This design was run with a modified .lib file in place of the original IHP SG13G2 PDK's. Gate delays, capacitances and power were changed (see the excerpt below), so these are not the results of the original IHP SG13G2. The PDK's .lef, .gds and wire RC files are unchanged.

--- config.mk ---
export PLATFORM = ihp-sg13g2
export DESIGN_NAME = uart_param
export DESIGN_NICKNAME = d
export VERILOG_FILES = /design/src/rtl/uart_param.sv
export SDC_FILE = /design/constraint.sdc
export NUM_CORES = 1
export LEC_CHECK = 0
export BUFFER_PORTS_ARGS = -buffer_cell sg13g2_buf_2
export CAP_MARGIN = 20
export CORE_MARGIN = 24
export CORE_UTILIZATION = 45
export DETAILED_ROUTE_END_ITERATION = 8
export LIB_FILES = /design/modified/sg13g2_stdcell_typ_1p20V_25C.lib
export PLACE_DENSITY_LB_ADDON = 0.08
export SYNTH_ARGS = -nofsm -noshare
export SYNTH_HDL_FRONTEND = slang
export SYNTH_SLANG_ARGS = --single-unit
export TNS_END_PERCENT = 10
--- constraint.sdc ---
create_clock -name clk_100 -period 2.8 [get_ports clk_100]
set_clock_uncertainty 0.2 [all_clocks]
set_input_delay 0.56 -clock clk_100 [delete_from_list [all_inputs] [get_ports clk_100]]
set_output_delay 0.56 -clock clk_100 [all_outputs]
set_load 0.005 [all_outputs]
--- src/rtl/uart_param.sv ---
// -----------------------------------------------------------------------------
// uart_param
//
// Parametrised full-duplex UART core, clocked from the 100 MHz system clock.
// Bit timing comes from a per-bit cycle count (CLK_DIV), not a divided clock.
//
// Parameters
//   CLK_DIV    clk_100 cycles per bit (>= 8)
//   DATA_BITS  payload width, 5..9, LSB first
//   STOP_BITS  stop bits transmitted (1 or 2); receiver checks only the first
//   PARITY_ODD 0 = even parity, 1 = odd parity (used with UART_PARITY_EN)
//
// Build option
//   UART_PARITY_EN  when defined, both FSMs carry a parity bit after the data.
//                   When undefined, frames are start + data + stop and
//                   parity_err is tied low.
//
// Ports
//   clk_100      system clock
//   rst          asynchronous active-high reset
//   send         transmit request, accepted while the transmitter is idle
//   data_in      transmit payload, latched on accept
//   busy         transmitter occupied
//   tx           serial output, idle high
//   led_tx       copy of busy
//   rx           serial input (asynchronous, synchronised internally)
//   data_out     last received word
//   ready        received word valid, sticky until clr
//   clr          clears ready and all error flags
//   frame_err    sticky: first stop bit sampled low
//   parity_err   sticky: parity mismatch
//   overrun_err  sticky: word completed while ready was already set
//   led_rx       high while the receiver is not idle
//
// FSM states (both directions)
//   state    | meaning
//   IDLE     | TX: waiting for send          RX: waiting for a falling edge
//   START    | TX: driving the start bit     RX: half-bit wait, start re-check
//   DATA     | TX: shifting out data bits    RX: sampling data bits
//   PARITY   | TX: driving the parity bit    RX: sampling the parity bit
//   STOP     | TX: driving stop bit(s)       RX: sampling the first stop bit
// -----------------------------------------------------------------------------
module uart_param #(
    parameter int CLK_DIV    = 868,
    parameter int DATA_BITS  = 8,
    parameter int STOP_BITS  = 1,
    parameter int PARITY_ODD = 0
) (
    input  logic                 clk_100,
    input  logic                 rst,
    input  logic                 send,
    input  logic [DATA_BITS-1:0] data_in,
    output logic                 busy,
    output logic                 tx,
    output logic                 led_tx,
    input  logic                 rx,
    output logic [DATA_BITS-1:0] data_out,
    output logic                 ready,
    input  logic                 clr,
    output logic                 frame_err,
    output logic                 parity_err,
    output logic                 overrun_err,
    output logic                 led_rx
);

    localparam int CNT_W = $clog2(CLK_DIV);
    localparam int BIT_W = 4;

    localparam logic [CNT_W-1:0] BIT_RELOAD  = CNT_W'(CLK_DIV - 1);
    localparam logic [CNT_W-1:0] HALF_RELOAD = CNT_W'(CLK_DIV / 2 - 1);
    localparam logic [BIT_W-1:0] DATA_LAST   = BIT_W'(DATA_BITS - 1);
    localparam logic [BIT_W-1:0] STOP_LAST   = BIT_W'(STOP_BITS - 1);

    localparam logic [2:0] S_IDLE  = 3'd0;
    localparam logic [2:0] S_START = 3'd1;
    localparam logic [2:0] S_DATA  = 3'd2;
    localparam logic [2:0] S_STOP  = 3'd4;
`ifdef UART_PARITY_EN
    localparam logic [2:0] S_PARITY = 3'd3;
    localparam logic       PAR_ODD  = (PARITY_ODD != 0);
`endif

    // -------------------------------------------------------------------------
    // Transmitter
    // -------------------------------------------------------------------------
    logic [2:0]           tx_state;
    logic [CNT_W-1:0]     tx_cnt;
    logic [BIT_W-1:0]     tx_bit;
    logic [DATA_BITS-1:0] tx_shift;
    logic                 tx_tick;
`ifdef UART_PARITY_EN
    logic                 tx_par;
`endif

    assign tx_tick = (tx_cnt == '0);

    // tx is a flop with async preset so it returns high the moment rst rises.
    always_ff @(posedge clk_100 or posedge rst) begin
        if (rst) begin
            tx_state <= S_IDLE;
            tx_cnt   <= '0;
            tx_bit   <= '0;
            tx_shift <= '0;
            tx       <= 1'b1;
`ifdef UART_PARITY_EN
            tx_par   <= 1'b0;
`endif
        end else begin
            if (tx_state != S_IDLE) begin
                tx_cnt <= tx_tick ? BIT_RELOAD : tx_cnt - CNT_W'(1);
            end
            case (tx_state)
                S_IDLE: begin
                    if (send) begin
                        tx_state <= S_START;
                        tx_cnt   <= BIT_RELOAD;
                        tx_bit   <= '0;
                        tx_shift <= data_in;
                        tx       <= 1'b0;
`ifdef UART_PARITY_EN
                        tx_par   <= (^data_in) ^ PAR_ODD;
`endif
                    end
                end
                S_START: begin
                    if (tx_tick) begin
                        tx_state <= S_DATA;
                        tx       <= tx_shift[0];
                    end
                end
                S_DATA: begin
                    if (tx_tick) begin
                        if (tx_bit == DATA_LAST) begin
                            tx_bit <= '0;
`ifdef UART_PARITY_EN
                            tx_state <= S_PARITY;
                            tx       <= tx_par;
`else
                            tx_state <= S_STOP;
                            tx       <= 1'b1;
`endif
                        end else begin
                            tx_bit   <= tx_bit + BIT_W'(1);
                            tx_shift <= {1'b0, tx_shift[DATA_BITS-1:1]};
                            tx       <= tx_shift[1];
                        end
                    end
                end
`ifdef UART_PARITY_EN
                S_PARITY: begin
                    if (tx_tick) begin
                        tx_state <= S_STOP;
                        tx       <= 1'b1;
                    end
                end
`endif
                S_STOP: begin
                    if (tx_tick) begin
                        if (tx_bit == STOP_LAST) begin
                            tx_state <= S_IDLE;
                            tx_bit   <= '0;
                        end else begin
                            tx_bit <= tx_bit + BIT_W'(1);
                        end
                        tx <= 1'b1;
                    end
                end
                default: begin
                    tx_state <= S_IDLE;
                    tx       <= 1'b1;
                end
            endcase
        end
    end

    assign busy   = (tx_state != S_IDLE);
    assign led_tx = busy;

    // -------------------------------------------------------------------------
    // Receiver input synchroniser; rx_prev gives the edge reference.
    // -------------------------------------------------------------------------
    logic rx_meta;
    logic rx_sync;
    logic rx_prev;
    logic rx_fall;

    always_ff @(posedge clk_100 or posedge rst) begin
        if (rst) begin
            rx_meta <= 1'b1;
            rx_sync <= 1'b1;
            rx_prev <= 1'b1;
        end else begin
            rx_meta <= rx;
            rx_sync <= rx_meta;
            rx_prev <= rx_sync;
        end
    end

    assign rx_fall = rx_prev & ~rx_sync;

    // -------------------------------------------------------------------------
    // Receiver FSM
    // -------------------------------------------------------------------------
    logic [2:0]           rx_state;
    logic [CNT_W-1:0]     rx_cnt;
    logic [BIT_W-1:0]     rx_bit;
    logic [DATA_BITS-1:0] rx_shift;
    logic                 rx_tick;
    logic                 rx_commit;
    logic                 rx_frame_bad;
`ifdef UART_PARITY_EN
    logic                 rx_par_bad;
`endif

    assign rx_tick = (rx_cnt == '0);

    // Errors found during a frame are held here and only raised on the
    // commit cycle, so a clr landing on that cycle keeps this word's flags.
    always_ff @(posedge clk_100 or posedge rst) begin
        if (rst) begin
            rx_state     <= S_IDLE;
            rx_cnt       <= '0;
            rx_bit       <= '0;
            rx_shift     <= '0;
            rx_commit    <= 1'b0;
            rx_frame_bad <= 1'b0;
`ifdef UART_PARITY_EN
            rx_par_bad   <= 1'b0;
`endif
        end else begin
            rx_commit <= 1'b0;
            if (rx_state != S_IDLE) begin
                rx_cnt <= rx_tick ? BIT_RELOAD : rx_cnt - CNT_W'(1);
            end
            case (rx_state)
                S_IDLE: begin
                    if (rx_fall) begin
                        rx_state <= S_START;
                        rx_cnt   <= HALF_RELOAD;
                        rx_bit   <= '0;
                    end
                end
                S_START: begin
                    if (rx_tick) begin
                        // A line already back high at mid-start is a glitch.
                        rx_state <= rx_sync ? S_IDLE : S_DATA;
                    end
                end
                S_DATA: begin
                    if (rx_tick) begin
                        rx_shift <= {rx_sync, rx_shift[DATA_BITS-1:1]};
                        if (rx_bit == DATA_LAST) begin
                            rx_bit <= '0;
`ifdef UART_PARITY_EN
                            rx_state <= S_PARITY;
`else
                            rx_state <= S_STOP;
`endif
                        end else begin
                            rx_bit <= rx_bit + BIT_W'(1);
                        end
                    end
                end
`ifdef UART_PARITY_EN
                S_PARITY: begin
                    if (rx_tick) begin
                        rx_par_bad <= rx_sync ^ (^rx_shift) ^ PAR_ODD;
                        rx_state   <= S_STOP;
                    end
                end
`endif
                S_STOP: begin
                    if (rx_tick) begin
                        // Rearm immediately; the rest of the stop bit is not waited out.
                        rx_frame_bad <= ~rx_sync;
                        rx_commit    <= 1'b1;
                        rx_state     <= S_IDLE;
                    end
                end
                default: begin
                    rx_state <= S_IDLE;
                end
            endcase
        end
    end

    assign led_rx = (rx_state != S_IDLE);

    // -------------------------------------------------------------------------
    // Received word and sticky status; a commit takes priority over clr.
    // -------------------------------------------------------------------------
    always_ff @(posedge clk_100 or posedge rst) begin
        if (rst) begin
            data_out    <= '0;
            ready       <= 1'b0;
            frame_err   <= 1'b0;
            overrun_err <= 1'b0;
        end else if (rx_commit) begin
            data_out    <= rx_shift;
            ready       <= 1'b1;
            frame_err   <= (frame_err & ~clr) | rx_frame_bad;
            overrun_err <= (overrun_err & ~clr) | ready;
        end else if (clr) begin
            ready       <= 1'b0;
            frame_err   <= 1'b0;
            overrun_err <= 1'b0;
        end
    end

`ifdef UART_PARITY_EN
    always_ff @(posedge clk_100 or posedge rst) begin
        if (rst) begin
            parity_err <= 1'b0;
        end else if (rx_commit) begin
            parity_err <= (parity_err & ~clr) | rx_par_bad;
        end else if (clr) begin
            parity_err <= 1'b0;
        end
    end
`else
    assign parity_err = 1'b0;
`endif

endmodule

--- ihp-sg13g2_excerpts/config.mk ---
# Some lines of ihp-sg13g2/config.mk
# A value set with ?= is a default, which the design's own settings replace.
export DONT_USE_CELLS += \
sg13g2_lgcp_1 \
sg13g2_sighold \
sg13g2_slgcp_1 \
sg13g2_dfrbp_2
export MIN_ROUTING_LAYER    ?= Metal2
export MAX_ROUTING_LAYER    ?= Metal5
--- ihp-sg13g2_excerpts/tech.lef ---
# Some lines of ihp-sg13g2/lef/sg13g2_tech.lef
LAYER Metal2
  TYPE ROUTING ;
  DIRECTION VERTICAL ;
  PITCH 0.48 ;
  WIDTH 0.20 ;
END Metal2
LAYER Metal3
  TYPE ROUTING ;
  DIRECTION HORIZONTAL ;
  PITCH 0.42 ;
  WIDTH 0.20 ;
END Metal3
LAYER Metal4
  TYPE ROUTING ;
  DIRECTION VERTICAL ;
  PITCH 0.48 ;
  WIDTH 0.20 ;
END Metal4
LAYER Metal5
  TYPE ROUTING ;
  DIRECTION HORIZONTAL ;
  PITCH 0.42 ;
  WIDTH 0.20 ;
END Metal5
# Some lines of ihp-sg13g2/lef/sg13g2_stdcell.lef
SITE CoreSite
  CLASS CORE ;
  SIZE 0.48 BY 3.78 ;
END CoreSite
--- ihp-sg13g2_excerpts/setRC.tcl ---
# Some lines of ihp-sg13g2/setRC.tcl
# Resistance in kohm and capacitance in pF, per um of wire. Final timing uses extracted values instead.
set_layer_rc -layer Metal2 -resistance 2.53519E-03 -capacitance 1.69121E-04
set_layer_rc -layer Metal3 -resistance 1.54329E-03 -capacitance 1.82832E-04
set_layer_rc -layer Metal4 -resistance 6.31424E-04 -capacitance 1.66454E-04
set_layer_rc -layer Metal5 -resistance 6.84051E-04 -capacitance 8.57431E-05
set_wire_rc -signal -resistance 2.07259E-03 -capacitance 1.73072E-04
set_wire_rc -clock -resistance 2.48603E-03 -capacitance 1.44812E-04
--- ihp-sg13g2_excerpts/modified/cells.lib ---
/* modified .lib (not the original values) */
/* Excerpt of the modified library that the flow read. Cells: for some kinds of gate, the type with
   the most total area after synthesis of run 1. It also covers part of the worst setup path after
   layout of run 1. Delay tables are given for some arcs of that path, cut to the rows and columns
   near its slews and loads. The other tables are samples, cut to their first index points. Other
   cells, attributes and tables are omitted. */
/* /design/modified/sg13g2_stdcell_typ_1p20V_25C.lib (modified) */
library (sg13g2_stdcell_typ_1p20V_25C) {
  delay_model : table_lookup;
  capacitive_load_unit (1,pf);
  leakage_power_unit : "1pW";
  time_unit : "1ns";
  voltage_unit : "1V";
  input_threshold_pct_fall : 50;
  input_threshold_pct_rise : 50;
  nom_voltage : 1.2;
  output_threshold_pct_fall : 50;
  output_threshold_pct_rise : 50;
  slew_lower_threshold_pct_fall : 20;
  slew_lower_threshold_pct_rise : 20;
  slew_upper_threshold_pct_fall : 80;
  slew_upper_threshold_pct_rise : 80;
  power_lut_template (POWER_7x7ds1) {
    variable_1 : input_transition_time;
    variable_2 : total_output_net_capacitance;
  }
  lu_table_template (TIMING_DELAY_7x7ds1) {
    variable_1 : input_net_transition;
    variable_2 : total_output_net_capacitance;
  }
  power_lut_template (passive_POWER_7x1ds1) {
    variable_1 : input_transition_time;
  }
  cell (sg13g2_a21oi_1) {
    area : 9.072;
    cell_leakage_power : 220.941;
    pin (Y) {
      direction : "output";
      function : "!((A1*A2)+B1)";
      timing () {
        related_pin : "A1";
        timing_sense : negative_unate;
        timing_type : combinational;
        cell_rise (TIMING_DELAY_7x7ds1) {
          index_1 ("0.0186, 0.0966");
          index_2 ("0.001, 0.0234");
          values ( \
            "0.0417501, 0.159046", \
            "0.0646565, 0.187934" \
          );
        }
      }
    }
    pin (A1) {
      direction : "input";
      capacitance : 0.00400851;
    }
    pin (A2) {
      direction : "input";
      capacitance : 0.00405582;
    }
    pin (B1) {
      direction : "input";
      capacitance : 0.00382813;
    }
  }
  cell (sg13g2_and4_1) {
    area : 14.5152;
    cell_leakage_power : 165.581;
    pin (X) {
      direction : "output";
      function : "(A*B*C*D)";
      timing () {
        related_pin : "A";
        timing_sense : positive_unate;
        timing_type : combinational;
        cell_rise (TIMING_DELAY_7x7ds1) {
          index_1 ("0.0186, 0.0966, 0.174");
          index_2 ("0.001, 0.0234, 0.039");
          values ( \
            "0.0978534, 0.169119, 0.208307", \
            "0.12372, 0.195575, 0.234694", \
            "0.144845, 0.21749, 0.256869" \
          );
        }
      }
    }
    pin (A) {
      direction : "input";
      capacitance : 0.00284372;
    }
    pin (B) {
      direction : "input";
      capacitance : 0.00299495;
    }
    pin (C) {
      direction : "input";
      capacitance : 0.00298943;
    }
    pin (D) {
      direction : "input";
      capacitance : 0.00299898;
    }
  }
  cell (sg13g2_buf_1) {
    area : 7.2576;
    cell_leakage_power : 204.086;
    pin (X) {
      direction : "output";
      function : "A";
      timing () {
        related_pin : "A";
        timing_sense : positive_unate;
        timing_type : combinational;
        cell_fall (TIMING_DELAY_7x7ds1) {
          index_1 ("0.0186, 0.0966, 0.174");
          index_2 ("0.0234, 0.039, 0.0648, 0.108");
          values ( \
            "0.0971019, 0.128497, 0.180151, 0.266531", \
            "0.127922, 0.159377, 0.211073, 0.297463", \
            "0.147118, 0.17867, 0.230504, 0.316859" \
          );
        }
      }
    }
    pin (A) {
      direction : "input";
      capacitance : 0.002535;
    }
  }
  cell (sg13g2_buf_2) {
    area : 9.072;
    pin (X) {
      direction : "output";
      function : "A";
      timing () {
        related_pin : "A";
        timing_sense : positive_unate;
        timing_type : combinational;
        cell_fall (TIMING_DELAY_7x7ds1) {
          index_1 ("0.0186, 0.0966");
          index_2 ("0.001, 0.0468");
          values ( \
            "0.0549429, 0.110311", \
            "0.0875958, 0.144134" \
          );
        }
      }
    }
    pin (A) {
      direction : "input";
      capacitance : 0.00293357;
    }
  }
  cell (sg13g2_dfrbpq_1) {
    area : 48.9888;
    cell_leakage_power : 750.459;
    pin (Q) {
      direction : "output";
      function : "IQ";
      timing () {
        related_pin : "CLK";
        timing_sense : non_unate;
        timing_type : rising_edge;
        cell_fall (TIMING_DELAY_7x7ds1) {
          index_1 ("0.0186, 0.0966");
          index_2 ("0.001, 0.0234");
          values ( \
            "0.146571, 0.198662", \
            "0.182299, 0.23451" \
          );
        }
      }
    }
    pin (CLK) {
      direction : "input";
      capacitance : 0.00324053;
      internal_power () {
        rise_power (passive_POWER_7x1ds1) {
          index_1 ("0.0186, 0.0966, 0.174");
          values ( \
            "0.0110468, 0.0106605, 0.0106869" \
          );
        }
      }
    }
    pin (D) {
      direction : "input";
      capacitance : 0.00166096;
    }
    pin (RESET_B) {
      direction : "input";
      capacitance : 0.00595139;
    }
    ff (IQ,IQN) {
      clear : "RESET_B'";
      clocked_on : "CLK";
      next_state : "D";
    }
  }
  cell (sg13g2_inv_1) {
    area : 5.4432;
    cell_leakage_power : 67.4134;
    pin (Y) {
      direction : "output";
      function : "!(A)";
      timing () {
        related_pin : "A";
        timing_sense : negative_unate;
        timing_type : combinational;
        cell_fall (TIMING_DELAY_7x7ds1) {
          index_1 ("0.0966, 0.174");
          index_2 ("0.0234, 0.039");
          values ( \
            "0.084852, 0.111947", \
            "0.109364, 0.141244" \
          );
        }
      }
    }
    pin (A) {
      direction : "input";
      capacitance : 0.0025807;
    }
  }
  cell (sg13g2_mux2_1) {
    area : 18.144;
    cell_leakage_power : 302.997;
    pin (X) {
      direction : "output";
      function : "(!S*A0)+(S*A1)";
      timing () {
        related_pin : "A0";
        timing_sense : positive_unate;
        timing_type : combinational;
        cell_rise (TIMING_DELAY_7x7ds1) {
          index_1 ("0.0186, 0.0966");
          index_2 ("0.001, 0.0234, 0.039");
          values ( \
            "0.0458799, 0.0868911, 0.112669", \
            "0.0665036, 0.107708, 0.133542" \
          );
        }
      }
      internal_power () {
        related_pin : "S";
        rise_power (POWER_7x7ds1) {
          index_1 ("0.0186, 0.0966, 0.174");
          index_2 ("0.001, 0.0234, 0.039");
          values ( \
            "0.00989368, 0.0103085, 0.0103385", \
            "0.00979412, 0.0101879, 0.0102516", \
            "0.00976011, 0.0100768, 0.0101439" \
          );
        }
      }
    }
    pin (A0) {
      direction : "input";
      capacitance : 0.00347569;
    }
    pin (A1) {
      direction : "input";
      capacitance : 0.00360576;
    }
    pin (S) {
      direction : "input";
      capacitance : 0.00631289;
    }
  }
  cell (sg13g2_nand3_1) {
    area : 9.072;
    cell_leakage_power : 150.83;
    pin (Y) {
      direction : "output";
      function : "!(A*B*C)";
      timing () {
        related_pin : "A";
        timing_sense : negative_unate;
        timing_type : combinational;
        cell_rise (TIMING_DELAY_7x7ds1) {
          index_1 ("0.0186, 0.0966, 0.174");
          index_2 ("0.001, 0.0234");
          values ( \
            "0.0230567, 0.0804485", \
            "0.0443648, 0.119131", \
            "0.0549383, 0.149871" \
          );
        }
      }
    }
    pin (A) {
      direction : "input";
      capacitance : 0.0025342;
    }
    pin (B) {
      direction : "input";
      capacitance : 0.00264835;
    }
    pin (C) {
      direction : "input";
      capacitance : 0.00262167;
    }
  }
  cell (sg13g2_nor2_1) {
    area : 7.2576;
    cell_leakage_power : 95.362;
    pin (Y) {
      direction : "output";
      function : "!(A+B)";
    }
    pin (A) {
      direction : "input";
      capacitance : 0.00364882;
    }
    pin (B) {
      direction : "input";
      capacitance : 0.00350287;
    }
  }
  cell (sg13g2_nor3_2) {
    area : 16.3296;
    pin (Y) {
      direction : "output";
      function : "!(A+B+C)";
      timing () {
        related_pin : "C";
        timing_sense : negative_unate;
        timing_type : combinational;
        cell_rise (TIMING_DELAY_7x7ds1) {
          index_1 ("0.0966, 0.174");
          index_2 ("0.001, 0.0468, 0.078");
          values ( \
            "0.0444975, 0.181017, 0.269305", \
            "0.0536263, 0.200607, 0.288858" \
          );
        }
      }
    }
    pin (A) {
      direction : "input";
      capacitance : 0.00691163;
    }
    pin (B) {
      direction : "input";
      capacitance : 0.00690216;
    }
    pin (C) {
      direction : "input";
      capacitance : 0.00668622;
    }
  }
  cell (sg13g2_o21ai_1) {
    area : 9.072;
    cell_leakage_power : 163.366;
    pin (Y) {
      direction : "output";
      function : "!((A1+A2)*B1)";
      timing () {
        related_pin : "A1";
        timing_sense : negative_unate;
        timing_type : combinational;
        cell_rise (TIMING_DELAY_7x7ds1) {
          index_1 ("0.0186, 0.0966");
          index_2 ("0.001, 0.0234");
          values ( \
            "0.0421101, 0.140885", \
            "0.0600694, 0.1613" \
          );
        }
      }
      internal_power () {
        related_pin : "B1";
        rise_power (POWER_7x7ds1) {
          index_1 ("0.0186, 0.0966");
          index_2 ("0.001, 0.0234, 0.039");
          values ( \
            "0.00255469, 0.00332939, 0.00331789", \
            "0.00232333, 0.00297335, 0.00303214" \
          );
        }
      }
    }
    pin (A1) {
      direction : "input";
      capacitance : 0.00367499;
    }
    pin (A2) {
      direction : "input";
      capacitance : 0.00364125;
    }
    pin (B1) {
      direction : "input";
      capacitance : 0.0034985;
    }
  }
  cell (sg13g2_or2_1) {
    area : 9.072;
    cell_leakage_power : 140.172;
    pin (X) {
      direction : "output";
      function : "(A+B)";
      timing () {
        related_pin : "A";
        timing_sense : positive_unate;
        timing_type : combinational;
        cell_rise (TIMING_DELAY_7x7ds1) {
          index_1 ("0.0186, 0.0966, 0.174");
          index_2 ("0.001, 0.0234");
          values ( \
            "0.0366384, 0.0795216", \
            "0.0607948, 0.104018", \
            "0.0763731, 0.120162" \
          );
        }
      }
    }
    pin (A) {
      direction : "input";
      capacitance : 0.00234531;
    }
    pin (B) {
      direction : "input";
      capacitance : 0.00218226;
    }
  }
  cell (sg13g2_tielo) {
    area : 7.2576;
    cell_leakage_power : 63.6328;
    pin (L_LO) {
      direction : "output";
      function : "0";
    }
  }
}
The following results are with the modified .lib, not the original.
======== After elaboration in Yosys (flattened, before gate mapping) ========
Cells that the tools add are included.
Widths: inputs -> output; s select.
cells by class
  bitwise operators ....................... 7
  reductions and logical operators ........ 19
  divide/modulo/power cells ............... 0
  multipliers ............................. 0
  shift operators ......................... 0
  add/sub/neg operators ................... 4
  order comparisons ....................... 0
  eq/ne operators ......................... 20
  multiplexer cells ....................... 48
operators with widths
  cell                   number
  $mux 10                8
  $mux 3                 11
  $mux 4                 8
  $mux 8                 3
  $ne 2x2->1 const B     12
  $pmux 3 s4             2
  $logic_not 10->1       2
  $sub 10x1->10 const B  2
  $pmux 8 s2             1
  $pmux 4 s3             1
  $reduce_and 4->1       3
  $mux 1                 11
  $reduce_bool 3->1      3
  $add 4x1->4 const B    2
  $eq 4x3->1 const B     2
  $pmux 4 s2             1
  $eq 3x1->1 const B     2
  $eq 3x2->1 const B     2
  $eq 3x3->1 const B     2
  $logic_not 3->1        2
  $reduce_and 6->1       1
  $reduce_bool 2->1      3
  $reduce_and 5->1       1
  $logic_not 4->1        1
  7 further kinds        12
storage, ports and cells
  memories kept ........................... 0
  bits of input ports ..................... 13
  flip-flop bits (word level) ............. 67
  bits in latches ......................... 0
  memory bits (read-only) ................. 0
  output and inout bits ................... 16
  RAM bits ................................ 0
  logic and storage cells ................. 116

======== Depth between registers and ports, before layout ========
Gate-level depths: netlist of run 1.
  depth after elaboration ................. 5
  mapped depth ............................ 8
  depth with buffers taken out ............ 6

======== Worst setup path before layout of run 1 ========
Ideal clock, no wire load.
  path type ............................... input -> register
  start point ............................. input port send
  end point ............................... register tx_shift[7]
  arrival time ............................ 0.951 ns
  stages on the path ...................... 6
  path slack .............................. 1.537 ns
  buffers on the path ..................... 2
  data required time ...................... 2.488 ns
  library setup time ...................... 0.112 ns
  cells stage by stage .................... nand2_2 -> o21ai_1 -> buf_2 -> o21ai_1 -> buf_4 -> a21o_1
on the way
  longest elaborated chain between the ends .. 2
RTL lines
  item                               RTL line  text
  start: declaration                 51        input logic send,
  $ne 2x2->1 (no source line)        n/a
  $reduce_and 4->1 (no source line)  n/a
  end signal: assignment             118       tx_shift <= data_in;
  end signal: assignment             144       tx_shift <= {1'b0, tx_shift[DATA_BITS-1:1]};
  end: declaration                   89        logic [DATA_BITS-1:0] tx_shift;
No other way between the ends.
A chain may end at the register's enable or synchronous reset.

======== Final worst setup path of run 1 ========
  start point ............................. register tx_state[0]
  end point ............................... output port busy
on the way
  longest elaborated chain between the ends .. 1
RTL lines
  item                      RTL line  text
  start: declaration        86        logic [2:0] tx_state;
  start signal: assignment  100       tx_state <= S_IDLE;
  start signal: assignment  115       tx_state <= S_START;
  start signal: assignment  127       tx_state <= S_DATA;
  $reduce_bool 3->1         176       assign busy = (tx_state != S_IDLE);
  end: declaration          53        output logic busy,
No other way between the ends.

======== The excerpt's cells in the synthesized netlist of run 1 ========
instances and area
  cell                           number  area of all instances (um^2)
  dfrbpq_1                       67      3,282.2
  o21ai_1                        45      408.2
  mux2_1                         18      326.6
  a21oi_1                        22      199.6
  nor2_1                         26      188.7
  inv_1                          30      163.3
  nand3_1                        17      154.2
  buf_1                          8       58.1
  nor3_2                         3       49.0
  or2_1                          4       36.3
  and4_1                         2       29.0
  buf_2                          2       18.1
  tielo                          1       7.3
  types not in the excerpt (17)  86      873.9
  all cells                      331     5,794.6

======== Cell delays on the worst setup path of the routed design of run 1 ========
Extracted parasitics: loads include the wires, and delays are computed at the effective capacitance, not at the whole load.
start of the path
  path type ............................... register -> output
  launch clock arrival .................... 0.3058 ns
arcs
  cell      timing arc  edge in and out  wire delay to the input (ns)  input transition (ns)  load (pF)  cell delay (ns)
  dfrbpq_1  CLK -> Q    rise -> fall     0.0000                        0.0301                 0.0130     0.1797
  buf_1     A -> X      fall -> fall     0.0001                        0.0458                 0.0396     0.1402
  nor3_2    C -> Y      fall -> rise     0.0002                        0.1146                 0.0227     0.1124
  inv_1     A -> Y      rise -> fall     0.0002                        0.1147                 0.0246     0.0927
  buf_2     A -> X      fall -> fall     0.0002                        0.0684                 0.0088     0.0853
at the end point
  arrival time ............................ 0.9170 ns
  data required time ...................... 2.0400 ns
  path slack .............................. 1.1230 ns

The following results are with the modified .lib, not the original.
==> summary.md, run 1 <==
The flow ran to the end, but the final reports show violations. The checks that failed: fanout limit. Counting along the longest clock path gives a buffer depth of 2. The count of synthesis-stage warnings from yosys was 1.

The average via count per standard cell was 6.08. The tree is rooted in a sg13g2_buf_4. The global routing usage summed across all routing layers is 0.0492, and the depth of the most critical reg-to-reg path is 6. In this run the power density over the cells is 483 nW/µm². The area of the die is 26100 µm², and the total length of routed wires is 8.72 mm.

The number of global-route vias before repair was 2577; the clock-pin slew on the worst setup and hold paths was 30 ps. In this run the most critical hold path is launched from rx_cnt[4]. For this run, design rule violations remaining after detail routing come to 0. In this design, the stage delay of the slowest critical-path cell is 180 ps.

Compared with the post-synthesis result, the final layout area differs by 13.2%. 29 I/O pins were placed. For the number of tap cells inserted, the log shows 0. The critical path is of the reg -> out type. For the standard-cell row count, the log shows 29. Capture point of the worst reg-to-reg path: tx_shift[7].

The number of cells on the worst hold path is 2. Setup total negative slack on the finished layout was measured at 0 ps. The number of search-and-repair iterations in the first detailed-routing pass came out at 4. The run gives 0 as the final hold violation count. Worst min-delay path category: reg -> reg. The first global-routing pass estimated 14.9 mm of wire.

Based on the critical path, the design can be clocked at up to 596 MHz. The total clock buffers created by CTS is 17, and the antenna diode count is 0. For the worst setup path, the data arrival time is 920 ps. Area taken by flip-flops and latches: 3280 µm². At the pin with the least slew margin, the transition time is 366 ps. Part of the cycle the worst path needs: 0.599.

The tools report the netlist area before placement as 5800 µm². In this design, the largest share of critical-path delay is due to buffers and inverters. The worst setup path is launched from a flip-flop. Among all flip-flop cells after synthesis, the most frequent one is sg13g2_dfrbpq_1. The CTS H-tree depth came out at 4. The count of nets left with antenna violations once routing finished came out at 0. The setup-violating endpoint count in the final report is 0. Setup repair after global routing left no endpoint under its margin. The number of max-fanout violations in the final report is 1, and the area taken by multi-input logic gates is 2200 µm². For the worst setup path, the data required time is 2040 ps. The initial core utilization was 0.467. Of all nets on the critical path, the largest fanout is 8. For this block, the initial DRC count from the detailed router was 149. The core region is 12400 µm². The filler cells instantiated in the layout total 691. Summing over every cut layer, the via total after detailed routing is 2397. Across the VDD grid, the largest voltage drop is 0.00435 V. The run gives 396 as the final-stage net count.

The logs give 0.500 for the routability congestion estimate and 30 for the count of cell types in the netlist. From bottom edge to top edge, the die measures 161 µm. The slowest stage of the critical path belongs to the cell sg13g2_dfrbpq_1. The tightest slew margin relative to the limit is 0.854. The number of antenna violations at the first check in global routing is 0, and the latest clock arrival within the worst-skew pair is 310 ps. Synthesized area per cell: 17.5 µm². For the share of the yosys chip area belonging to registers, the log shows 0.566. From left edge to right edge, the die measures 161 µm. For this design, the sink count on the clock tree is 67. The share of cells above drive strength 1 works out to 0.165. The timing startpoint of the critical path is tx_state[0]. Maximum number of pins on one net before global-route repair: 17.

The tools report the total overflow reported by the global router as 0. Once detailed placement completed, the half-perimeter wirelength came to 6.42 mm. For the finished layout, the period the worst path requires is 1680 ps. After detailed routing, the average wire length per cell comes to 22.1 µm. The signal on the critical path passes through buf_1 -> nor3_2 -> inv_1 -> buf_2.

Number of storage elements in the synthesis netlist: 67. Hold timing on the final database bottoms out at a slack of 53.0 ps. TritonCTS built the clock tree.

The number of max-capacitance violations reported is 0, and the number of slew-limit violations in the final report is 0. STA classifies the critical path endpoint as a primary output. The tools report the total leakage power as 480 nW. The tools report the synthesized netlist net count as 344. Critical register-to-register path startpoint: tx_state[0]. The worst hold path terminates at rx_cnt[4]. Synthesis produced a netlist whose cell count is 331. For the worst-case register-to-register setup slack, the log shows 1350 ps.

In this run the tool buffered the top-level ports with 27 buffer cells. The critical path contains buffers and inverters numbering 3 combined.
[cell usage after synthesis (all sizes together), types with 5 or more instances]
cell type / n / share of area
nand2: 19 / 0.025
nand3: 17 / 0.027
o21ai: 45 / 0.070
dfrbpq: 67 / 0.57
inv: 30 / 0.028
nor2b: 5 / 0.0078
mux2: 18 / 0.056
a22oi: 16 / 0.030
buf: 14 / 0.025
nor3: 11 / 0.021
nor2: 27 / 0.034
nand2b: 16 / 0.025
a21oi: 22 / 0.034
[cell families after synthesis]
logic type / synth area share
simple gates: 0.174
compound gates: 0.149
flops: 0.566
buf+inv: 0.0529
mux: 0.0564
other cells: 0.00125
[cell type report]
cell class / instances / share of cell area
clock buffer: 30 / 0.0777
timing repair buffer: 47 / 0.0611
tie: 1 / 0.00111
multi-input combinational: 219 / 0.335
sequential: 67 / 0.500
inverter: 30 / 0.0249
[worst register-to-register path, stage by stage, from the launching register on]
cell,delay (ps)
sg13g2_dfrbpq_1,180
sg13g2_buf_1,140
sg13g2_nor2_1,60
sg13g2_nand2_1,130
sg13g2_o21ai_1,270
sg13g2_o21ai_1,220
sg13g2_a21o_1,140
[sequential cells by signal (all words and copies together) (netlist names), 3 cells and up]
name / cells
data_out: 8
rx_bit: 4
tx_shift: 8
rx_shift: 8
tx_state: 3
rx_state: 3
rx_cnt: 10
tx_bit: 4
tx_cnt: 10
[report_power, final]
part / internal (mW) / total (mW) / switching, mW
Clock: 0.777 / 1.08 / 0.299
Combinational: 0.207 / 0.431 / 0.224
Sequential: 1.57 / 1.66 / 0.0995
Total: 2.55 / 3.17 / 0.622
[worst max-delay path by stage]
stage	end	cells past startpoint
final	busy	4
after global routing	busy	4
after CTS	led_tx	4
after detailed placement	data_out[0]	5
after global placement	data_out[4]	5
after floorplan	data_out[0]	1
[routing by layer]
| layer | up-vias | GRT usage | wire length, µm |
|---|---|---|---|
| Metal2 | 1062 | 0.117 | 4460 |
| Metal5 | - | 0 | 0 |
| Metal1 | 1320 | - | - |
| Metal3 | 15 | 0.0831 | 4200 |
| Metal4 | 0 | 0 | 63 |
[through the flow]
| stage | utilization | area [µm²] | std cells | power (mW) | setup slack, ps |
|---|---|---|---|---|---|
| after floorplan | - | 5800 | 331 | 2.01 | 866 |
| after global placement | 0.486 | 6040 | 363 | 2.10 | 1200 |
| after detailed placement | 0.486 | 6040 | 363 | 2.11 | 1190 |
| after CTS | 0.528 | 6560 | 394 | 3.19 | 1110 |
| after global routing | 0.528 | 6560 | 394 | 3.32 | 1020 |
| final | 0.528 | 6560 | 394 | 3.17 | 1120 |
[timing repair]
item,in CTS,in global routing
endpoints found under the hold margin,1,0
hold buffers,1,0
setup buffers,0,0
gates resized for setup,0,0
[cell usage in the layout, fill, tap and decap left out]
master,instances
sg13g2_a21o_1,4
sg13g2_a21oi_1,22
sg13g2_a221oi_1,2
sg13g2_a22oi_1,16
sg13g2_and2_1,1
sg13g2_and4_1,2
sg13g2_buf_1,18
sg13g2_buf_2,41
sg13g2_buf_4,1
sg13g2_buf_8,16
sg13g2_dfrbpq_1,67
sg13g2_dlygate4sd3_1,1
sg13g2_inv_1,30
sg13g2_mux2_1,18
sg13g2_nand2_1,17
sg13g2_nand2_2,2
sg13g2_nand2b_1,16
sg13g2_nand3_1,17
sg13g2_nand3b_1,1
sg13g2_nand4_1,4
sg13g2_nor2_1,26
sg13g2_nor2_2,1
sg13g2_nor2b_1,5
sg13g2_nor3_1,8
sg13g2_nor3_2,3
sg13g2_nor4_1,3
sg13g2_nor4_2,1
sg13g2_o21ai_1,45
sg13g2_or2_1,4
sg13g2_or4_1,1
sg13g2_tielo,1
(Power assumes the default switching activity.)
==> run 2: changes to the inputs <==
==> constraint.sdc (replaced) <==
create_clock -name clk_100 -period 1.5 [get_ports clk_100]
set_clock_uncertainty 0.2 [all_clocks]
set_input_delay 0.3 -clock clk_100 [delete_from_list [all_inputs] [get_ports clk_100]]
set_output_delay 0.3 -clock clk_100 [all_outputs]
set_load 0.005 [all_outputs]
The following results are with the modified .lib, not the original.
==> summary.md, run 2 (synthesis gave the netlist of run 1 again) <==
The flow ran to the end, but the final reports show violations. The checks that failed: fanout limit. The antenna diode count is 0 (unchanged). The run gives 0.511 (+2.2%) as the routability congestion estimate. The CTS H-tree depth is 4 (unchanged), and the peak per-stage delay on the critical path is 240 ps (+60 ps). The tools report the total overflow reported by the global router as 0 (unchanged). Setup repair after global routing left no endpoint under its margin. The tools report the endpoint required time on the critical path as 1000 ps (-1040 ps). The worst-margin pin slew came out at 300 ps (-66.1 ps). The area of the die is 26100 µm² (unchanged).

The power density over the cells was 884 nW/µm² (+83%). Die extent in y: 161 µm (unchanged). Setup-violating endpoint count in the final report: 0 (unchanged). The area taken by flip-flops and latches was 3280 µm² (unchanged). The maximum clock path buffer count was 2 (unchanged); the total leakage power was 474 nW (-1.3%). The category of cells accounting for the largest share of critical-path delay was flip-flops. DRC violation total after the first TritonRoute iteration: 115 (-23%). Critical register-to-register path startpoint: tx_cnt[1]. Number of buffer cells added on primary ports: 27 (unchanged). The placed instance area was 6100 µm² (+1.0%). In the layout the commonest cells are sg13g2_dfrbpq_1, sg13g2_buf_2, sg13g2_o21ai_1. The routed wire length per instance was 22.4 µm (+0.99%); the total power draw was 5.98 mW (+88%). The worst register-to-register path ends at tx_shift[2].

The library cell used most frequently in the layout, excluding fill and tap cells, is sg13g2_dfrbpq_1. The largest voltage drop on the vdd net is 0.0121 V (+180%). For the post-place setup slack, the log shows 177 ps (-1010 ps). The critical path ends at busy. The count of cell instances traversed by the critical path is 3 (-1), and the post-placement cell count is 370 (+1.9%). The final hold violation count was 0 (unchanged); the number of tap cells inserted was 0 (unchanged). The tightest slew margin relative to the limit was 0.880 (+0.0263); the worst hold slack was 11.0 ps (-42.0 ps). The tools report the maximum number of pins on one net before global-route repair as 17 (unchanged).

The post-CTS setup repair buffer count was 0 (unchanged). TritonCTS built the clock tree. The maximum fanout along the worst path was 8 (unchanged); the clock period minus worst slack was 1390 ps. The final core area utilization is 0.545 (+0.0161), and the global routing usage summed across all routing layers is 0.0513 (+0.00212). The total length of routed wires was 9.14 mm (+4.8%). The number of search-and-repair iterations in the first detailed-routing pass was 4 (unchanged). Timing startpoint of the critical path: tx_state[2]. The tools report the count of unresolved DRC violations after routing as 0 (unchanged). The clock sink total came out at 67 (unchanged). The share of cells above drive strength 1 is 0.176 (+0.0111), and the first-pass GRT wire length is 15.4 mm (+3.2%).

The count of boundary I/O pins is 29 (unchanged), and the die outline width is 161 µm (unchanged). The logs give 2547 (-1.2%) for the number of global-route vias before repair and 310 ps (about the same) for the latest clock arrival within the worst-skew pair. The total negative slack for setup checks came out at 0 ps (unchanged). For the total clock buffers created by CTS, the log shows 17 (unchanged). The part of the cycle the worst path needs works out to 0.925. Path type of the worst setup path: reg -> out.

The worst setup path is launched from a flip-flop. The worst-case register-to-register setup slack came out at 160 ps (-1190 ps). Final-stage net count: 411 (+3.8%). The number of cells in the finished layout apart from fillers came out at 409 (+3.8%). The cell with the biggest individual delay on the critical path was sg13g2_dfrbpq_1. The clock-pin slew on the worst setup and hold paths was 30 ps (about the same); the area taken by multi-input logic gates was 2210 µm² (+0.33%).

In this run the clock root is driven by a sg13g2_buf_4. The worst endpoint data arrival time is 890 ps (-30 ps). Relative to the synthesized area, the layout overhead comes to 16.7%. For this run, the top clock speed supported by timing is 721 MHz. The depth of the most critical reg-to-reg path came out at 6 (unchanged).

The category of the worst setup path capture point is a primary output. The path class of the tightest hold or removal check is in -> async. The tools report the initial core utilization as 0.467 (unchanged). Traced cell by cell, the critical path runs through nor3_2 -> inv_1 -> buf_2. For the final HPWL from detailed placement, the log shows 6.63 mm (+3.2%). The number of antenna violations at the first check in global routing is 0 (unchanged), and the critical path buffer and inverter count is 2 (-1). The logs give 2498 (+4.2%) for the number of vias in the routed layout and 29 (unchanged) for the standard-cell row count. The largest registers in the layout are rx_cnt: 10 flops, tx_cnt: 10 flops.

The tools report the remaining number of nets flagged by the antenna check after routing as 0 (unchanged). The average via count per standard cell was 6.11 (+0.39%); the filler cell count was 674 (-2.5%). Number of max-fanout violations in the final report: 1 (unchanged). The slack of the critical path was 113 ps (-1010 ps); the number of max-capacitance violations reported was 0 (unchanged).

The number of slew-limit violations in the final report came out at 0 (unchanged). The standard cell core area is 12400 µm² (unchanged), and the final non-filler cell area is 6760 µm² (+3.0%).
## run 2: timing repair
item,in CTS,in global routing
resized for setup,0,1
endpoints found under the setup margin,0,1
hold endpoints to repair,11,0
hold buffers,9,0
## run 2: routing by layer
layer / wire length [µm] / vias to the layer above / global-route usage / part of all wire
Metal1: - / 1351 / - / -
Metal2: 4720 / 1116 / 0.124 / 0.52
Metal3: 4330 / 31 / 0.0852 / 0.47
Metal4: 91 / 0 / 0 / 0.010
Metal5: 0 / - / 0 / 0
## run 2: how the worst min path moves through the flow
| stage | start | to |
|---|---|---|
| after CTS | rst | rx_cnt[0] |
| after detailed placement | rx_meta | rx_sync |
| after global routing | rst | rx_cnt[0] |
| after global placement | rx_meta | rx_sync |
| final | rst | rx_cnt[0] |
| after floorplan | rx_meta | rx_sync |
## run 2: final cells by class
type	count	share of cell area
sequential	67	0.485
inverter	30	0.0244
clock buffer	30	0.0754
timing repair buffer	62	0.0875
multi-input combinational	219	0.326
tie	1	0.00107
## run 2: where the power goes
part	switching [mW]	internal (mW)
Clock	0.573	1.45
Combinational	0.431	0.410
Sequential	0.189	2.92
## run 2: worst reg2reg max path: cells and delay by family, from the launching register on
family | cells | stage delay [ps]
simple gates | 3 | 560
flops | 1 | 210
buf+inv | 1 | 160
compound gates | 2 | 100
==> run 3: changes to the inputs <==
--- a/config.mk
+++ b/config.mk
@@ -10,6 +10,7 @@
 export CORE_MARGIN = 24
 export CORE_UTILIZATION = 45
 export DETAILED_ROUTE_END_ITERATION = 8
+export HOLD_SLACK_MARGIN = 0.06
 export LIB_FILES = /design/modified/sg13g2_stdcell_typ_1p20V_25C.lib
 export PLACE_DENSITY_LB_ADDON = 0.08
 export SYNTH_ARGS = -nofsm -noshare
The following results are with the modified .lib, not the original.
==> summary.md, run 3 (synthesis gave the netlist of run 1 again) <==
The switching power summed over all nets is 1.20 mW (+0.55%), and the filler cell count is 665 (-1.3%). The critical path goes through nand2b_1 -> nor2_1 -> buf_1 -> nor3_1 -> dlygate4sd3_1 -> a21o_1. The largest registers in the layout are rx_cnt: 10 flops, tx_cnt: 10 flops. The combinational cell fraction of total power came out at 0.146 (+0.005).

For the count of unresolved DRC violations after routing, the log shows 0 (unchanged). The library cell used most frequently in the layout, excluding fill and tap cells, is sg13g2_dfrbpq_1. The count of cell instances traversed by the critical path came out at 6 (+3).

The final hold violation count came out at 0 (unchanged). The run gives 0.0527 (+0.00136) as the global routing usage summed across all routing layers. The number of antenna violations at the first check in global routing is 0 (unchanged), and the average via count per standard cell is 6.04 (-1.1%). For the endpoint required time on the critical path, the log shows 1500 ps (+500 ps). The number of vias in the routed layout was 2519 (+0.84%).

For the initial core utilization, the log shows 0.467 (unchanged). TritonCTS built the clock tree. For the total negative slack for setup checks, the log shows 0 ps (unchanged). The remaining number of nets flagged by the antenna check after routing was 0 (unchanged). Tightest slew margin relative to the limit: 0.877 (-0.00335). The clock period minus worst slack is 1430 ps (+42.7 ps).

Die outline width: 161 µm (unchanged). The sequential fraction of design power came out at 0.517 (-0.003). The total clock buffers created by CTS was 17 (unchanged). The tools report the number of tap cells inserted as 0 (unchanged). The number of cells in the finished layout apart from fillers came out at 417 (+2.0%). The cell with the biggest individual delay on the critical path was sg13g2_dlygate4sd3_1.

The maximum clock path buffer count was 2 (unchanged). The part of the cycle the worst path needs is 0.953 (+0.0284). The share of cells above drive strength 1 is 0.173 (-0.00338). The worst setup path is captured at a flip-flop. The logs give 0.336 (-0.003) for the clock power share and 370 (unchanged) for the post-placement cell count. For the largest voltage drop on the vdd net, the log shows 0.00896 V (-26%). Clock sink total: 67 (unchanged).

CTS root buffer: sg13g2_buf_4. The routability congestion estimate is 0.511 (unchanged). Leaving out fill and tap cells, the most frequent cells in the layout are sg13g2_dfrbpq_1, sg13g2_buf_2, sg13g2_o21ai_1. The standard cell core area is 12400 µm² (unchanged), and the routed wire length per instance is 22.4 µm (+0.40%).

Setup repair after global routing left no endpoint under its margin. The worst setup path is of the reg -> reg kind. Critical path buffer and inverter count: 2 (unchanged). The DRC violation total after the first TritonRoute iteration is 140 (+22%), and the number of max-fanout violations in the final report is 1 (unchanged).

Total length of routed wires: 9.36 mm (+2.4%). The maximum operating frequency was 699 MHz (-3.0%); the final HPWL from detailed placement was 6.63 mm (unchanged). The run gives 17 (unchanged) as the maximum number of pins on one net before global-route repair.

The run gives 0 (unchanged) as the number of max-capacitance violations reported. The layer flagged by global routing as most heavily used is Metal2. The worst-margin pin slew was 308 ps (+8.41 ps); the final-stage net count was 419 (+1.9%). The run gives 0.129 (+0.00537) as the Metal2 track demand over resource in global routing. The sort of element at the start of the critical path was a flip-flop. The maximum fanout along the worst path was 8 (unchanged); the standard-cell row count was 29 (unchanged). The number of search-and-repair iterations in the first detailed-routing pass is 4 (unchanged), and the depth of the most critical reg-to-reg path is 6 (unchanged).

The total overflow reported by the global router is 0 (unchanged), and the latest clock arrival within the worst-skew pair is 310 ps (about the same). The worst hold path belongs to the class reg -> reg. The flow ran to the end, but the final reports show violations. Total leakage power: 471 nW (-0.76%).

The layout overhead on the synthesized area works out to 18.9%. The Metal3 track demand over resource is 0.0859 (+0.000669). The Metal4 capacity usage during global routing was 0 (unchanged). The count of boundary I/O pins is 29 (unchanged), and the clock-pin slew on the worst setup and hold paths is 30 ps (about the same). The final reports fail on fanout limit. The number of global-route vias before repair came out at 2591 (+1.7%).

Number of slew-limit violations in the final report: 0 (unchanged). The number of buffer cells added on primary ports was 27 (unchanged); the number of cells on the worst hold path was 2. The logs give 0 (unchanged) for the setup-violating endpoint count in the final report and 4.82 mW (+0.71%) for the cell-internal power. The post-CTS setup repair buffer count was 0 (unchanged); the antenna diode count was 0 (unchanged).

The worst endpoint data arrival time is 1430 ps (+540 ps). The power density over the cells is 873 nW/µm² (-1.2%). The category of cells accounting for the largest share of critical-path delay is buffers and inverters. The die extent in y is 161 µm (unchanged). The net switching fraction of the power was 0.199 (-0.000243); the first-pass GRT wire length was 15.8 mm (+2.8%). The area of the die is 26100 µm² (unchanged), and the peak per-stage delay on the critical path is 340 ps (+100 ps).

The tools report the CTS H-tree depth as 4 (unchanged).
-- run 3: cell types whose count changed in the layout (fill, tap and decap cells not counted), sizes merged --
cell / change
dlygate4sd3: +8
-- run 3: layout make-up --
class / count / area [µm²] / share of cell area
Clock buffer: 30 / 510 / 0.0740
Sequential cell: 67 / 3280 / 0.476
Inverter: 30 / 165 / 0.0240
Multi-Input combinational cell: 219 / 2210 / 0.320
Tie cell: 1 / 7.26 / 0.00105
Timing Repair Buffer: 70 / 722 / 0.105
-- run 3: final timing paths --
| kind | endpoint | from | slack [ps] |
|---|---|---|---|
| setup / recovery | tx_shift[7] | tx_state[1] | 70 |
| hold / removal | tx_cnt[7] | tx_cnt[7] | 60 |
| max in group asynchronous | tx_shift[3] | rst | 430 |
| min in group asynchronous | rx_cnt[0] | rst | 350 |
| hold reg to reg | tx_cnt[7] | tx_cnt[7] | 60 |
| setup reg to reg | tx_shift[7] | tx_state[1] | 70 |
-- run 3: power groups by stage --
stage | Sequential [mW] | Combinational [mW] | Clock, mW
6_report | 3.11 | 0.881 | 2.02
5_1_grt | 3.14 | 0.994 | 2.14
4_1_cts | 3.11 | 0.881 | 2.06
3_5_place_dp | 3.13 | 0.818 | 0
3_3_place_gp | 3.13 | 0.808 | 0
2_1_floorplan | 3.08 | 0.668 | 0
-- run 3: stage by stage --
step / total power [mW] / util / hold slack (ps) / worst slack, ps / cell area [µm²]
2_1_floorplan: 3.75 / - / -25.1 / 323 / 5800
3_3_place_gp: 3.94 / 0.491 / -21.6 / 231 / 6100
3_5_place_dp: 3.95 / 0.491 / -14.7 / 177 / 6100
4_1_cts: 6.05 / 0.555 / 64.4 / 67.0 / 6890
5_1_grt: 6.28 / 0.555 / 75.5 / 3.89 / 6890
6_report: 6.02 / 0.555 / 60.9 / 70.2 / 6890
-- run 3: layer usage --
layer   share of wire  routed length [µm]  vias to the layer above
Metal5              0                   0                        -
Metal4         0.0090                  84                        0
Metal3           0.46                4320                       26
Metal2           0.53                4960                     1127
Metal1              -                   -                     1366
-- run 3: timing repair --
action	CTS	global route
hold buffers	17	0
endpoints found under the setup margin	0	1
hold endpoints to repair	22	0
resized for setup	0	1
-- run 3: worst reg2reg max path: stages, from the launching register on --
cell and delay [ps]:
sg13g2_dfrbpq_1 250, sg13g2_nand2b_1 100, sg13g2_nor2_1 160, sg13g2_buf_1 150, sg13g2_nor3_1 30, sg13g2_dlygate4sd3_1 340
sg13g2_a21o_1 90
